[config.mk]
export PLATFORM = ihp-sg13g2
export DESIGN_NAME = alu_arbiter
export DESIGN_NICKNAME = d
export VERILOG_FILES = /design/src/rtl/ember_pkg.sv /design/src/rtl/alu_arbiter_rr_picker.sv /design/src/rtl/alu_arbiter.sv
export SDC_FILE = /design/constraint.sdc
export NUM_CORES = 1
export LEC_CHECK = 0
export BUFFER_PORTS_ARGS = -buffer_cell sg13g2_buf_2
export CELL_PAD_IN_SITES_DETAIL_PLACEMENT = 0
export CELL_PAD_IN_SITES_GLOBAL_PLACEMENT = 1
export CORE_MARGIN = 20
export CORE_UTILIZATION = 35
export CTS_BUF_LIST = sg13g2_buf_8
export DETAILED_ROUTE_END_ITERATION = 8
export GPL_TIMING_DRIVEN = 1
export PLACE_DENSITY = 0.84
export SYNTH_ARGS = -nofsm -noshare
export SYNTH_HDL_FRONTEND = slang
export SYNTH_SLANG_ARGS = --single-unit
[constraint.sdc]
create_clock -name clk -period 1.3 [get_ports clk]
set_input_delay 0.13 -clock clk [delete_from_list [all_inputs] [get_ports clk]]
set_output_delay 0.13 -clock clk [all_outputs]
set_load 0.01 [all_outputs]
[src/rtl/ember_pkg.sv]
// Shared definitions for the thread-array / shared-ALU glue logic:
// ALU opcode width, flag bit positions and the ALU arbiter state encoding.
package ember_pkg;

  localparam int ALU_OP_W = 8;
  localparam int N_FLAGS  = 6;

  // rsp_flags layout is {zero, carry, overflow, lt, eq, gt}
  localparam int FLG_GT       = 0;
  localparam int FLG_EQ       = 1;
  localparam int FLG_LT       = 2;
  localparam int FLG_OVERFLOW = 3;
  localparam int FLG_CARRY    = 4;
  localparam int FLG_ZERO     = 5;

  typedef enum logic [1:0] {
    ARB_IDLE    = 2'd0,
    ARB_ISSUE   = 2'd1,
    ARB_BUSY    = 2'd2,
    ARB_RELEASE = 2'd3
  } arb_state_t;

endpackage

[src/rtl/alu_arbiter_rr_picker.sv]
// Combinational round-robin picker: first set request strictly after rr_ptr,
// wrapping around. Kept generic so other shared-port arbiters can reuse it.
module rr_picker #(
  parameter int N = 4,
  localparam int IW = (N > 1) ? $clog2(N) : 1
) (
  input  logic [N-1:0]  req,
  input  logic [IW-1:0] rr_ptr,
  output logic [IW-1:0] winner,
  output logic          any
);

  localparam int DW = $clog2(2 * N);

  logic [2*N-1:0] req_dbl;
  logic [DW-1:0]  idx;
  logic [DW-1:0]  idx_wrap;

  // Doubling the vector turns the wrap-around scan into a straight priority scan.
  always_comb begin
    req_dbl  = {req, req};
    winner   = '0;
    any      = 1'b0;
    idx      = '0;
    idx_wrap = '0;
    for (int i = 1; i <= N; i++) begin
      idx = DW'(rr_ptr) + DW'(i);
      if (!any && req_dbl[idx]) begin
        any      = 1'b1;
        idx_wrap = (idx >= DW'(N)) ? idx - DW'(N) : idx;
        winner   = idx_wrap[IW-1:0];
      end
    end
  end

endmodule

[src/rtl/alu_arbiter.sv]
// Round-robin arbiter sharing one ALU among N_THREADS thread cores, with a
// watchdog that aborts an operation the ALU never completes.
//
// state       | meaning
// ------------+-----------------------------------------------------------
// ARB_IDLE    | waiting for any req_valid; picks winner and latches operands
// ARB_ISSUE   | alu_start high for this single cycle; watchdog cleared
// ARB_BUSY    | waiting for alu_done or watchdog terminal count
// ARB_RELEASE | dead cycle so the requester can drop req_valid
module alu_arbiter
  import ember_pkg::*;
#(
  parameter int N_THREADS = 4,
  parameter int DATA_W    = 64,
  parameter int TIMEOUT   = 64
) (
  input  logic                            clk,
  input  logic                            rst,
  input  logic [N_THREADS-1:0]            req_valid,
  input  logic [N_THREADS*ALU_OP_W-1:0]   req_op,
  input  logic [N_THREADS*DATA_W-1:0]     req_a,
  input  logic [N_THREADS*DATA_W-1:0]     req_b,
  output logic [N_THREADS-1:0]            req_done,
  output logic [N_THREADS-1:0]            req_err,
  output logic [DATA_W-1:0]               rsp_res,
  output logic [N_FLAGS-1:0]              rsp_flags,
  output logic                            alu_start,
  output logic [ALU_OP_W-1:0]             alu_op,
  output logic [DATA_W-1:0]               alu_a,
  output logic [DATA_W-1:0]               alu_b,
  input  logic [DATA_W-1:0]               alu_res,
  input  logic                            alu_zero,
  input  logic                            alu_carry,
  input  logic                            alu_overflow,
  input  logic                            alu_lt,
  input  logic                            alu_eq,
  input  logic                            alu_gt,
  input  logic                            alu_done,
  output logic                            busy,
  output logic [$clog2(N_THREADS)-1:0]    grant_id
);

  localparam int IW    = $clog2(N_THREADS);
  localparam int CNT_W = (TIMEOUT > 1) ? $clog2(TIMEOUT) : 1;

  arb_state_t         state;
  logic [IW-1:0]      rr_ptr;
  logic [CNT_W-1:0]   wd_cnt;
  logic [IW-1:0]      pick_winner;
  logic               pick_any;
  logic [N_FLAGS-1:0] alu_flags;

  logic [ALU_OP_W-1:0] op_arr [N_THREADS];
  logic [DATA_W-1:0]   a_arr  [N_THREADS];
  logic [DATA_W-1:0]   b_arr  [N_THREADS];

  for (genvar g = 0; g < N_THREADS; g++) begin : g_split
    assign op_arr[g] = req_op[g*ALU_OP_W +: ALU_OP_W];
    assign a_arr[g]  = req_a[g*DATA_W +: DATA_W];
    assign b_arr[g]  = req_b[g*DATA_W +: DATA_W];
  end

  always_comb begin
    alu_flags               = '0;
    alu_flags[FLG_ZERO]     = alu_zero;
    alu_flags[FLG_CARRY]    = alu_carry;
    alu_flags[FLG_OVERFLOW] = alu_overflow;
    alu_flags[FLG_LT]       = alu_lt;
    alu_flags[FLG_EQ]       = alu_eq;
    alu_flags[FLG_GT]       = alu_gt;
  end

  rr_picker #(.N(N_THREADS)) u_picker (
    .req    (req_valid),
    .rr_ptr (rr_ptr),
    .winner (pick_winner),
    .any    (pick_any)
  );

  always_ff @(posedge clk) begin
    if (rst) begin
      state     <= ARB_IDLE;
      rr_ptr    <= IW'(N_THREADS - 1);
      wd_cnt    <= '0;
      grant_id  <= '0;
      alu_op    <= '0;
      alu_a     <= '0;
      alu_b     <= '0;
      alu_start <= 1'b0;
      busy      <= 1'b0;
      req_done  <= '0;
      req_err   <= '0;
      rsp_res   <= '0;
      rsp_flags <= '0;
    end else begin
      alu_start <= 1'b0;
      req_done  <= '0;
      req_err   <= '0;
      case (state)
        ARB_IDLE: begin
          if (pick_any) begin
            grant_id  <= pick_winner;
            rr_ptr    <= pick_winner;
            alu_op    <= op_arr[pick_winner];
            alu_a     <= a_arr[pick_winner];
            alu_b     <= b_arr[pick_winner];
            alu_start <= 1'b1;
            busy      <= 1'b1;
            state     <= ARB_ISSUE;
          end
        end
        ARB_ISSUE: begin
          wd_cnt <= '0;
          state  <= ARB_BUSY;
        end
        ARB_BUSY: begin
          // Done wins over a watchdog expiry in the same cycle; a requester
          // that dropped req_valid gets no pulse either way.
          if (alu_done) begin
            rsp_res   <= alu_res;
            rsp_flags <= alu_flags;
            if (req_valid[grant_id]) req_done[grant_id] <= 1'b1;
            state <= ARB_RELEASE;
          end else if (wd_cnt == CNT_W'(TIMEOUT - 1)) begin
            if (req_valid[grant_id]) req_err[grant_id] <= 1'b1;
            state <= ARB_RELEASE;
          end else begin
            wd_cnt <= wd_cnt + CNT_W'(1);
          end
        end
        ARB_RELEASE: begin
          busy  <= 1'b0;
          state <= ARB_IDLE;
        end
        default: state <= ARB_IDLE;
      endcase
    end
  end

endmodule

# After elaboration in Yosys (flattened, before gate mapping)
# Index checks and enable logic that the tools add are counted.
word_totals:
  ff_bits: 228
  inputBits: 621
  out_inout_bits: 218
  elab_cells: 108
classes:
  n_addsub: 9
  n_lt_le_gt_ge: 11
  eq_ne: 8
  n_mux: 44
  bitwise: 5
  reduce_logical: 18
ops:
  columns: ["cell", "count"]
  rows:
  - ["$bmux W64 S2", 2]
  - ["$mux W64", 4]
  - ["$mux W2", 11]
  - ["$bmux W8 S2", 1]
  - ["$lt A3 B4 Y1 const B", 4]
  - ["$mux W8", 2]
  - ["$ge A3 B3 Y1 const B", 5]
  - ["$bmux W1 S3", 4]
  - ["$mux W1", 12]
  - ["$mux W6", 2]
  - ["$pmux W6 S2", 1]
  - ["$pmux W2 S4", 1]
  - ["$reduce_and A2 Y1", 4]
  - ["$sub A2 B1 Y2 const B", 4]
  - ["$add A2 B2 Y3 const B", 2]
  - ["$add A6 B1 Y6 const B", 1]
  - ["$eq A6 B6 Y1 const B", 1]
  - ["$ne A2 B2 Y1 const B", 3]
  - ["$eq A2 B2 Y1 const B", 2]
  - ["$logic_and A1 B1 Y1", 4]
  - ["$mux W4", 1]
  - ["$not A1 Y1", 4]
  - ["$reduce_bool A2 Y1", 2]
  - ["$reduce_or A4 Y1", 1]
  - ["15 further kinds", 17]

# Longest topological paths before layout
# Gate-level depths: netlist of run 1.
depth:
  depth_word: 17
  mapped_depth: 10
  depth_no_buf: 6

# By module
# A second synthesis of run 1 with hierarchy kept.
hier_totals:
  cells_unflattened: 1195
  area_unflattened_um2: 23120.8
modules_own_cells:
  columns: ["mod", "instances", "cells_per_inst", "area_per_inst_um2", "seq_area_each_um2"]
  rows:
  - ["alu_arbiter", 1, 1180, 22972.1, 11169.4]
  - ["rr_picker", 1, 15, 148.7, 0.0]

# Least setup slack after synthesis of run 1
# OpenSTA, ideal clock, no wires.
synth_path:
  path_type: "input -> register"
  from: "input req_valid[1]"
  to: "register alu_a[12]"
  setup_time_ns: 0.120
  arrival_ns: 0.996
  required_time_ns: 1.180
  slack_ns: 0.184
  stages: 10
  path_buffers: 4
  cell_sequence: "buf_4 nand2b_1 a21o_1 nand3_1 buf_4 buf_8 buf_8 mux2_1 a22oi_1 nand2_1"
synth_via:
  elab_chain_cells: 16
  word_cells_on_any_way: 27
  classes_between: "mux: 19; bitwise: 1; reduce/logical: 7"
synth_lines:
  columns: ["element", "line", "source"]
  rows:
  - ["from (decl)", "alu_arbiter.sv:19", "input logic [N_THREADS-1:0] req_valid,"]
  - ["$bmux W1 S3", "alu_arbiter_rr_picker.sv:28", "if (!any && req_dbl[idx]) begin"]
  - ["$mux W1 (implied by the code)", "alu_arbiter_rr_picker.sv:28", null]
  - ["$mux W1", "alu_arbiter_rr_picker.sv:28", null]
  - ["$logic_not A1 Y1", "alu_arbiter_rr_picker.sv:28", null]
  - ["$logic_and A1 B1 Y1", "alu_arbiter_rr_picker.sv:28", null]
  - ["$mux W1", "alu_arbiter_rr_picker.sv:28", null]
  - ["$logic_not A1 Y1", "alu_arbiter_rr_picker.sv:28", null]
  - ["$logic_and A1 B1 Y1", "alu_arbiter_rr_picker.sv:28", null]
  - ["$mux W1", "alu_arbiter_rr_picker.sv:28", null]
  - ["$logic_not A1 Y1", "alu_arbiter_rr_picker.sv:28", null]
  - ["$logic_and A1 B1 Y1", "alu_arbiter_rr_picker.sv:28", null]
  - ["$mux W2", "alu_arbiter_rr_picker.sv:28", null]
  - ["$not A2 Y3 (implied by the code)", "alu_arbiter.sv:105", "alu_a <= a_arr[pick_winner];"]
  - ["$bmux W64 S2", "alu_arbiter.sv:105", null]
  - ["$mux W64 (implied by the code) (2 in series)", "alu_arbiter.sv:105", null]
  - ["to (signal assigned)", "alu_arbiter.sv:105", null]
  - ["to (decl)", "alu_arbiter.sv:29", "output logic [DATA_W-1:0] alu_a,"]
# Several ways; a longest one is shown, not always the timed one. The select of a mux whose other input is x is not followed.
# A chain may end at the register's enable or synchronous reset.

# Final worst setup path of run 1
layout_path:
  from: "register rr_ptr[0]"
  to: "register alu_a[8]"
layout_via:
  elab_chain_cells: 17
  word_cells_on_any_way: 43
  classes_between: "add/sub: 8; order compare: 4; mux: 23; bitwise: 1; reduce/logical: 7"
layout_lines:
  columns: ["element", "line", "source"]
  rows:
  - ["from (decl)", "alu_arbiter.sv:47", "logic [IW-1:0] rr_ptr;"]
  - ["from (signal assigned)", "alu_arbiter.sv:83", "rr_ptr <= IW'(N_THREADS - 1);"]
  - ["from (signal assigned)", "alu_arbiter.sv:103", "rr_ptr <= pick_winner;"]
  - ["$add A2 B1 Y3", "alu_arbiter_rr_picker.sv:27", "idx = DW'(rr_ptr) + DW'(i);"]
  - ["$bmux W1 S3", "alu_arbiter_rr_picker.sv:28", null]
  - ["$mux W1 (implied by the code)", "alu_arbiter_rr_picker.sv:28", null]
  - ["$mux W1", "alu_arbiter_rr_picker.sv:28", null]
  - ["$logic_not A1 Y1", "alu_arbiter_rr_picker.sv:28", null]
  - ["$logic_and A1 B1 Y1", "alu_arbiter_rr_picker.sv:28", null]
  - ["$mux W1", "alu_arbiter_rr_picker.sv:28", null]
  - ["$logic_not A1 Y1", "alu_arbiter_rr_picker.sv:28", null]
  - ["$logic_and A1 B1 Y1", "alu_arbiter_rr_picker.sv:28", null]
  - ["$mux W1", "alu_arbiter_rr_picker.sv:28", null]
  - ["$logic_not A1 Y1", "alu_arbiter_rr_picker.sv:28", null]
  - ["$logic_and A1 B1 Y1", "alu_arbiter_rr_picker.sv:28", null]
  - ["$mux W2", "alu_arbiter_rr_picker.sv:28", null]
  - ["$not A2 Y3 (implied by the code)", "alu_arbiter.sv:105", null]
  - ["$bmux W64 S2", "alu_arbiter.sv:105", null]
  - ["$mux W64 (implied by the code) (2 in series)", "alu_arbiter.sv:105", null]
# Several ways; a longest one is shown, not always the timed one. The select of a mux whose other input is x is not followed.

==> out/summary.txt, run 1 <==
===========================================================================================
Data arrival time of the critical path                                              1500 ps
Commonest cells in the netlist                                                 sg13g2_nand2_1 (423), sg13g2_mux2_1 (272), sg13g2_dfrbpq_1 (228)
Total DRC errors in the routed layout                                                     0
Area added between synthesis and finish                                               59.6%
Primary FF master, synth                                                       sg13g2_dfrbpq_1
Cell repeated most along the worst path                                        sg13g2_buf_16
Result of the run                                                              finished with violations
Depth of the worst register-to-register path                                             11
Total negative slack                                                                -395 ps
Relative slew margins                                                                 0.906
Final worst path period share                                                          1.03
Number of maximum-capacitance violations                                                  0
Total length of routed wires                                                       91800 um
Highest fanout seen on the critical path                                                  8
Fraction of post-synthesis cell area in the top cell type by area                     0.473
Most frequent cell after synthesis                                             sg13g2_nand2_1
TritonCTS clock tree                                                                  built
Post-route worst hold slack                                                         34.6 ps
Cts bufs inserted                                                                        38
Vias in the first global route                                                        15000
Total number of vias                                                                  14500
Critical-path cell with the highest stage delay                                sg13g2_dfrbpq_2
Synth Area per Inst                                                                17.8 um2
Path class of the lowest-slack min-delay path                                  input port to flip-flop
Final count of hold timing violations                                                     0
Gate Count Post-Synth                                                                  1326
Die span in y                                                                        300 um
Failing checks                                                                 negative setup slack
Later-pin clock latency in the skew report                                           290 ps
Layout Skew                                                                         11.1 ps
Floorplan row count                                                                      68
Number of inserted diodes                                                                 0
Global-route wire length before repair                                            125000 um
Worst Max-Slew Pin Slew                                                              235 ps
CTS clock-pin slew for the worst setup and hold paths                                 30 ps
Sort of element at the start of the critical path                                 flip-flop
Number of I/O pins                                                                      839
Post-layout instance area                                                         37700 um2
Non-Filler Instances                                                                   2617
Critical path class                                                            flip-flop to flip-flop
Instance count on the critical path                                                      11
Number of slew-limit violations in the final report                                       0
Final nets                                                                             3234
RSZ-0062 raised after global routing                                                    yes
Power density relative to cell area                                              558 nW/um2
Setup WS pre-CTS                                                                    -288 ps
Floorplan die width                                                                  300 um
Final worst slack                                                                  -44.7 ps
Post-DP HPWL                                                                       78400 um
Placer Congestion                                                                     0.660
Post-synthesis instance area                                                      23600 um2
Post-route core utilization                                                           0.565
Number of design-rule violations left by the first detailed-router iteration            819
Share of layout cells above drive strength 1                                          0.409
Antenna violations before repair                                                          0
Total power                                                                         21.0 mW
Total routing usage reported by global routing                                        0.126
Maximum buffer depth of the clock tree                                                    3
Largest cells by area after synthesis                                          sg13g2_dfrbpq_1 (47%), sg13g2_mux2_1 (21%), sg13g2_nand2_1 (13%), sg13g2_a22oi_1 (6.3%), sg13g2_a21oi_1 (3.1%)
WHS Path Cells                                                                            3
Largest stage delay on the critical path                                             190 ps
Area of the core                                                                  66700 um2
Tmin final                                                                          1340 ps
Family with the most delay on the worst path                                   buffers and inverters
Area leader, netlist                                                           sg13g2_dfrbpq_1
Overflow after GRT                                                                        0
Clk Tree Root Cell                                                             sg13g2_buf_8
TAP cells                                                                                 0
Number of optimization iterations in the first detailed-route pass                        5
Distinct cells, synth                                                                    31
Per-cell via count in the routed design                                                5.55
Post-DRT Antenna Nets                                                                     0
Placed instance count                                                                  2503
Leakage power of the design                                                         2140 nW
Count of buffers inserted at the top-level ports                                        838
H-tree depth                                                                              3
Cell area reported after detailed placement                                       34000 um2
Register area share after synthesis                                                   0.473
Achievable clock frequency                                                          744 MHz
Die area                                                                          89900 um2
Initial standard-cell utilization of the core                                         0.354
Largest net degree at the start of global routing                                         9
Pins over their fanout limit                                                              0
Drt wl/cell                                                                         35.1 um
Endpoint type of the worst setup path                                             flip-flop
Worst ir drop on vdd                                                               0.0224 V
Sequence of cells on the critical path                                         nand2b_1 -> a21o_1 -> nand3_1 -> buf_4 -> buf_16 -> buf_16 -> buf_16 -> buf_16 -> mux2_1 -> a22oi_1 -> nand2_1
Yosys warning total                                                                       1
Number of clock sinks                                                                   228
Buffers & Inverters on Critical Path                                                      5
Required @ worst endpoint                                                           1460 ps
Flip-flop and latch count after synthesis                                               228
Final-report setup violation count                                                       24
===========================================================================================
## layer usage
layer	wire length (um)	part of all wire	GRT usage
Metal2	47700	0.52	0.312
Metal4	3900	0.043	0.00244
Metal3	40200	0.44	0.203
Metal5	33	0.00036	0
## layout make-up
type / count / area (um2)
inverter: 7 / 39.9
multi-input combinational: 982 / 11000
tie: 228 / 1650
fill: 3592 / 29000
sequential: 228 / 11200
clock buffer: 41 / 967
timing repair buffer: 1128 / 12900
clock inverter: 3 / 18.1
## final timing paths
| check | end | slack (ps) | start |
|---|---|---|---|
| hold / removal | rsp_res[57] | 30 | alu_res[57] |
| setup / recovery | alu_a[8] | -40 | rr_ptr[0] |
| hold reg to reg | rsp_res[41] | 300 | rsp_res[41] |
| setup reg to reg | alu_a[8] | -40 | rr_ptr[0] |
## state kept, by name, indices dropped and copies added, names as in the netlist
signal and cells:
alu_start 1, alu_b 64, busy 1, grant_id 2, wd_cnt 6, rsp_flags 6, alu_a 64, state 2
req_err 4, rr_ptr 2, rsp_res 64, alu_op 8, req_done 4
## kinds of logic after synthesis
family          count (synthesis)  synth area share
buf+inv                       115            0.0663
flops                         228             0.473
mux                           272             0.209
other cells                     1          0.000307
compound gates                230            0.0992
simple gates                  480             0.153
## cell usage in the layout, fill, tap and decap left out, drive strengths merged
| cell | synthesis | routed |
|---|---|---|
| and3 | 1 | 1 |
| tiehi | 1 | 228 |
| inv | 7 | 10 |
| nor2b | 4 | 4 |
| nor3 | 8 | 8 |
| nand3b | 2 | 2 |
| nand2 | 425 | 425 |
| mux2 | 272 | 272 |
| nand2b | 2 | 2 |
| a221oi | 1 | 1 |
| a22oi | 137 | 137 |
| nor2 | 22 | 22 |
| nand3 | 4 | 4 |
| o21ai | 9 | 9 |
| buf | 108 | 1116 |
| nand4 | 3 | 3 |
| dfrbpq | 228 | 228 |
| and2 | 1 | 1 |
| dlygate4sd3 | 0 | 53 |
| a21oi | 81 | 81 |
| nor4 | 6 | 6 |
| a21o | 2 | 2 |
| or2 | 2 | 2 |
## where the power goes
part | switching [mW] | total [mW] | internal (mW)
logic | 2.43 | 5.89 | 3.46
registers | 0.315 | 10.9 | 10.6
clock network | 1.93 | 4.27 | 2.34
## what timing repair did
item	4_1_cts	5_1_grt
setup endpoints to repair	136	176
hold endpoints to repair	51	2
setup buffers	4	13
hold buffers	51	2
pin swaps	15	152
gates resized for setup	79	102
## worst register-to-register path: cells and delay by family (launching register included)
| kind | cells | stage delay (ps) |
|---|---|---|
| AOI/OAI and AO/OA | 2 | 210 |
| buffers and inverters | 5 | 440 |
| and+or+nand+nor | 3 | 210 |
| DFF | 1 | 190 |
| muxes | 1 | 180 |
No activity file was read; power rests on OpenSTA's default activity.
==> run 2, diff against run 1 <==
- CELL_PAD_IN_SITES_DETAIL_PLACEMENT: 0 -> 1
- CELL_PAD_IN_SITES_GLOBAL_PLACEMENT: 1 -> 2
- CORE_UTILIZATION: 35 -> 28
==> run 2 against run 1 <==
The run still ends with negative setup slack unresolved. Routed wire length grew 9.3%. Global-route usage shrank 1.3 points. Fmax shrank 5.4%. Design area grew 0.82%. Critical path type unchanged.
==> out/summary.txt, run 2 (synthesis gave the netlist of run 1 again) <==
===========================================================================================
Area of the core                                                                  83300 um2
Setup WS pre-CTS                                                                    -487 ps
Tmin final                                                                          1420 ps
Cts bufs inserted                                                                        38
Achievable clock frequency                                                          703 MHz
Total length of routed wires                                                      100000 um
Number of I/O pins                                                                      839
Antenna violations before repair                                                          0
Number of clock sinks                                                                   228
Largest regs                                                                   alu_a (64), alu_b (64), rsp_res (64)
Total power                                                                         21.2 mW
Highest fanout seen on the critical path                                                  8
Vias in the first global route                                                        15500
Post-DRT Antenna Nets                                                                     0
RSZ-0062 raised after global routing                                                    yes
Storage cell area                                                                 11200 um2
Number of optimization iterations in the first detailed-route pass                        4
Final-report setup violation count                                                      120
Sort of element at the start of the critical path                                 flip-flop
Number of slew-limit violations in the final report                                       0
Final count of hold timing violations                                                     0
Global-route wire length before repair                                            135000 um
Floorplan die width                                                                  331 um
Final worst slack                                                                   -122 ps
Data arrival time of the critical path                                              1590 ps
CTS clock-pin slew for the worst setup and hold paths                                 40 ps
Result of the run                                                              finished with violations
Number of inserted diodes                                                                 0
Total DRC errors in the routed layout                                                     0
Endpoint type of the worst setup path                                             flip-flop
Worst ir drop on vdd                                                               0.0161 V
Drt wl/cell                                                                         38.0 um
Share of layout cells above drive strength 1                                          0.409
Metal3 routed wirelength                                                           42800 um
Placed instance count                                                                  2516
Largest net degree at the start of global routing                                         9
Path class of the lowest-slack min-delay path                                  input port to flip-flop
Required @ worst endpoint                                                           1470 ps
Number of fillers in the final layout                                                  5830
Total routing usage reported by global routing                                        0.114
Final worst path period share                                                          1.09
Layout Skew                                                                         12.2 ps
Pins over their fanout limit                                                              0
Die span in y                                                                        331 um
Placer Congestion                                                                     0.654
Number of design-rule violations left by the first detailed-router iteration            781
Power density relative to cell area                                              558 nW/um2
Total number of vias                                                                  14600
Leakage power of the design                                                         2890 nW
Later-pin clock latency in the skew report                                           300 ps
Overflow after GRT                                                                        0
Uppermost layer routed                                                               Metal4
Metal2 wire length                                                                 55300 um
Number of maximum-capacitance violations                                                  0
Multi-input logic area                                                            11000 um2
Maximum buffer depth of the clock tree                                                    3
Area added between synthesis and finish                                               60.9%
Highest-count cells in the layout ignoring fill and taps                       sg13g2_buf_2 (871), sg13g2_nand2_1 (415), sg13g2_mux2_1 (256)
Final nets                                                                             3257
Critical path class                                                            flip-flop to flip-flop
Floorplan row count                                                                      76
Worst Max-Slew Pin Slew                                                              255 ps
H-tree depth                                                                              3
Non-Filler Instances                                                                   2640
Initial standard-cell utilization of the core                                         0.284
Post-DP HPWL                                                                       86400 um
TritonCTS clock tree                                                                  built
Relative slew margins                                                                 0.898
Failing checks                                                                 negative setup slack
Die area                                                                         109000 um2
Routed wire length on Metal4                                                        2360 um
Leading cell type in the layout, fill and taps excluded                        sg13g2_buf_2
Count of buffers inserted at the top-level ports                                        838
Clk Tree Root Cell                                                             sg13g2_buf_8
Per-cell via count in the routed design                                                5.52
TAP cells                                                                                 0
===========================================================================================
-- run 2: metal layers --
| layer | global-route usage | vias up |
|---|---|---|
| Metal1 | - | 7225 |
| Metal3 | 0.177 | 279 |
| Metal5 | 0 | - |
| Metal2 | 0.288 | 7081 |
| Metal4 | 0.00149 | 0 |
-- run 2: report_power, final --
part | switching (mW) | total, mW | internal [mW]
Clock | 1.95 | 4.28 | 2.34
Combinational | 2.57 | 6.07 | 3.51
Sequential | 0.315 | 10.9 | 10.6
-- run 2: layout make-up --
cell class	instances	area share
Sequential cell	228	0.294
Inverter	7	0.00110
Multi-Input combinational cell	982	0.288
Clock inverter	3	0.000477
Tie cell	228	0.0435
Clock buffer	41	0.0254
Timing Repair Buffer	1151	0.347
-- run 2: worst paths after layout --
| path | end | cells after the start | slack [ps] | from |
|---|---|---|---|---|
| max | alu_b[2] | 11 | -120 | rr_ptr[0] |
| min reg2reg | rsp_res[30] | 2 | 300 | rsp_res[30] |
| max reg2reg | alu_b[2] | 11 | -120 | rr_ptr[0] |
| min | rsp_res[58] | 3 | 40 | alu_res[58] |
-- run 2: per-stage QoR --
stage	setup TNS, ps	area, um2	utilization	hold slack, ps
2_1_floorplan	0	25300	-	232
3_3_place_gp	-27020	34400	0.412	286
3_5_place_dp	-36200	34400	0.413	289
4_1_cts	-10820	37800	0.454	3.58
5_1_grt	-22800	38000	0.456	5.15
6_report	-5820	38000	0.456	36.9
-- run 2: what timing repair did --
item | in CTS | in global routing
endpoints found under the setup margin | 136 | 138
endpoints found under the hold margin | 60 | 0
hold buffers | 60 | 0
gates resized for setup | 134 | 30
pin swaps | 115 | 37
setup buffers | 19 | 6
-- run 2: critical path, cell delays in order (launching register included) --
cell and delay [ps]:
sg13g2_dfrbpq_2 190, sg13g2_nand2b_1 90, sg13g2_a21o_1 120, sg13g2_nand3_1 50
sg13g2_buf_4 110, sg13g2_buf_8 140, sg13g2_buf_16 100, sg13g2_buf_16 70
sg13g2_buf_16 70, sg13g2_mux2_1 150, sg13g2_a22oi_1 90, sg13g2_nand2_1 90
==> run 3, diff against run 2 <==
- CAP_MARGIN: unset -> 20
- CTS_BUF_LIST: sg13g2_buf_8 -> sg13g2_buf_2
==> run 3 against run 2 <==
The run ends with max-fanout violations, negative setup slack unresolved. Die area unchanged. Cell count increased by 24%. Clock skew increased by 45 ps. Routed wire length increased by 58%. Clock-buffer cell count increased by 40. Non-clock buffer count increased by 571. First-iteration DRC count increased to 2.9 times the previous value. Critical path depth increased by 1. Combinational power increased by 35%. Clock power decreased by 15%. Register-to-register slack got worse by 170 ps. Critical endpoint is now alu_op[7]. Largest cell class unchanged. Largest power group unchanged.
==> out/summary.txt, run 3 (synthesis gave the netlist of run 1 again) <==
===========================================================================================
Result of the run                                                              finished with violations
Failing checks                                                                 max-fanout violations, negative setup slack
Buffers & Inverters on Critical Path                                                      6
Data arrival time of the critical path                                              2010 ps
CTS clock-pin slew for the worst setup and hold paths                                 80 ps
Initial standard-cell utilization of the core                                         0.284
Endpoint type of the worst setup path                                             flip-flop
Vias in the first global route                                                        19200
Number of optimization iterations in the first detailed-route pass                        5
Post-DRT Antenna Nets                                                                     0
Die span in y                                                                        331 um
Final worst path period share                                                          1.22
Share of layout cells above drive strength 1                                          0.366
Achievable clock frequency                                                          629 MHz
TAP cells                                                                                 0
Post-route core utilization                                                           0.575
Overflow after GRT                                                                        0
Final nets                                                                             3866
Layout Skew                                                                         57.0 ps
Floorplan row count                                                                      76
Largest net degree at the start of global routing                                        17
Placed instance count                                                                  2516
Post-DP HPWL                                                                       86400 um
Final count of hold timing violations                                                     0
Reg-to-reg slack, setup                                                             -290 ps
Leakage power of the design                                                         2360 nW
Total routing usage reported by global routing                                        0.158
Pins over their fanout limit                                                              1
Total DRC errors in the routed layout                                                     0
RR Endpoint                                                                       alu_op[7]
Global-route wire length before repair                                            185000 um
TritonCTS clock tree                                                                  built
Sort of element at the start of the critical path                                 flip-flop
Placer Congestion                                                                     0.654
Reg2Reg Launch Point                                                              rr_ptr[0]
Path class of the lowest-slack min-delay path                                  input port to flip-flop
Area added between synthesis and finish                                                103%
Depth of the worst register-to-register path                                             12
Highest-count cells in the layout ignoring fill and taps                       sg13g2_buf_2 (957), sg13g2_dlygate4sd3_1 (618), sg13g2_nand2_1 (379)
Number of maximum-capacitance violations                                                  0
Die area                                                                         109000 um2
Count of buffers inserted at the top-level ports                                        838
Number of design-rule violations left by the first detailed-router iteration           2234
Number of I/O pins                                                                      839
Antenna violations before repair                                                          2
H-tree depth                                                                              4
Floorplan die width                                                                  331 um
Final-report setup violation count                                                      136
Relative slew margins                                                                 0.864
Total length of routed wires                                                      159000 um
Critical-path cell with the highest stage delay                                sg13g2_dfrbpq_2
Clk Tree Root Cell                                                             sg13g2_buf_2
Number of clock sinks                                                                   228
Worst Max-Slew Pin Slew                                                              342 ps
Tmin final                                                                          1590 ps
Non-Filler Instances                                                                   3278
WHS Path Cells                                                                            4
Largest regs                                                                   alu_a (64), alu_b (64), rsp_res (64)
Area of the core                                                                  83300 um2
Sequence of cells on the critical path                                         nand2b_1 -> a21o_1 -> nand3_1 -> buf_8 -> buf_8 -> buf_16 -> buf_16 -> buf_16 -> buf_8 -> mux2_1 -> a22oi_1 -> nand2_1
Leading cell type in the layout, fill and taps excluded                        sg13g2_buf_2
Largest stage delay on the critical path                                             210 ps
Min-Delay Endpoint                                                                alu_a[58]
Power density relative to cell area                                              474 nW/um2
Per-cell via count in the routed design                                                6.38
Number of fillers in the final layout                                                  5447
Required @ worst endpoint                                                           1720 ps
Cts bufs inserted                                                                        76
Critical path class                                                            flip-flop to flip-flop
Highest fanout seen on the critical path                                                  6
Total number of vias                                                                  20900
Hold Path Origin                                                                 req_a[186]
RSZ-0062 raised after global routing                                                    yes
Number of slew-limit violations in the final report                                       0
Worst ir drop on vdd                                                              0.00781 V
Later-pin clock latency in the skew report                                           560 ps
Final worst slack                                                                   -291 ps
Maximum buffer depth of the clock tree                                                    3
Drt wl/cell                                                                         48.5 um
Family with the most delay on the worst path                                   buffers and inverters
===========================================================================================
[run 3: changes by cell type in the layout (fill, tap and decap cells not counted), sizes merged]
cell,delta
dlygate4sd3,+558
buf,+53
inv,+23
antennanp,+4
[run 3: what timing repair did]
item / 4_1_cts / 5_1_grt
gates cloned: 0 / 0
hold endpoints to repair: 221 / 91
hold buffers: 528 / 90
pin swaps: 68 / 138
setup endpoints to repair: 137 / 144
resized for setup: 122 / 146
setup buffers: 16 / 28
[run 3: cell type report]
cell class	instances	area (um2)	share of cell area
tie cells	228	1650	0.0345
clock inverters	26	160	0.00333
diodes	4	21.8	0.000454
repair buffers	1722	23000	0.481
inverters	7	41.7	0.000871
clock buffers	81	735	0.0153
flip-flops and latches	228	11200	0.233
multi-input cells	982	11100	0.232
[run 3: worst max-delay path by stage]
stage,from,end,slack (ps),cells past startpoint
5_1_grt,rr_ptr[0],alu_a[39],-410,11
6_report,rr_ptr[0],alu_op[7],-290,12
3_3_place_gp,req_valid[3],alu_a[58],-380,10
2_1_floorplan,req_valid[1],alu_a[12],180,10
4_1_cts,rr_ptr[0],alu_a[58],-210,10
3_5_place_dp,req_valid[3],alu_a[57],-490,12
[run 3: layer usage]
metal   routed length [um]  up-vias  global-route usage
Metal1                   -     8450                   -
Metal2               80500    10600               0.419
Metal3               55800     1834               0.206
Metal4               22600       23              0.0322
Metal5                 130        -                   0
[run 3: per-stage QoR]
step | power, mW | hold WS [ps] | setup TNS, ps | worst slack, ps | instance area, um2
final | 22.7 | 41.7 | -20750 | -291 | 47900
after global routing | 23.4 | -17.3 | -33080 | -406 | 47900
after CTS | 20.7 | -138 | -15970 | -214 | 45000
after detailed placement | 16.0 | 289 | -36200 | -487 | 34400
after global placement | 16.0 | 286 | -27020 | -382 | 34400
after floorplan | 13.5 | 232 | 0 | 184 | 25300
[run 3: worst reg2reg max path: cells and delay by family, from the launching register on]
family                 cells  stage delay, ps
AO/OA/AOI/OAI              2             260
buffers and inverters      6             530
flip-flops                 1             210
multiplexers               1             150
AND/OR/NAND/NOR            3             320
[run 3: where the power goes]
part	internal, mW	total, mW	switching [mW]
Clock	1.30	3.63	2.33
Combinational	4.69	8.20	3.51
Sequential	10.5	10.9	0.435
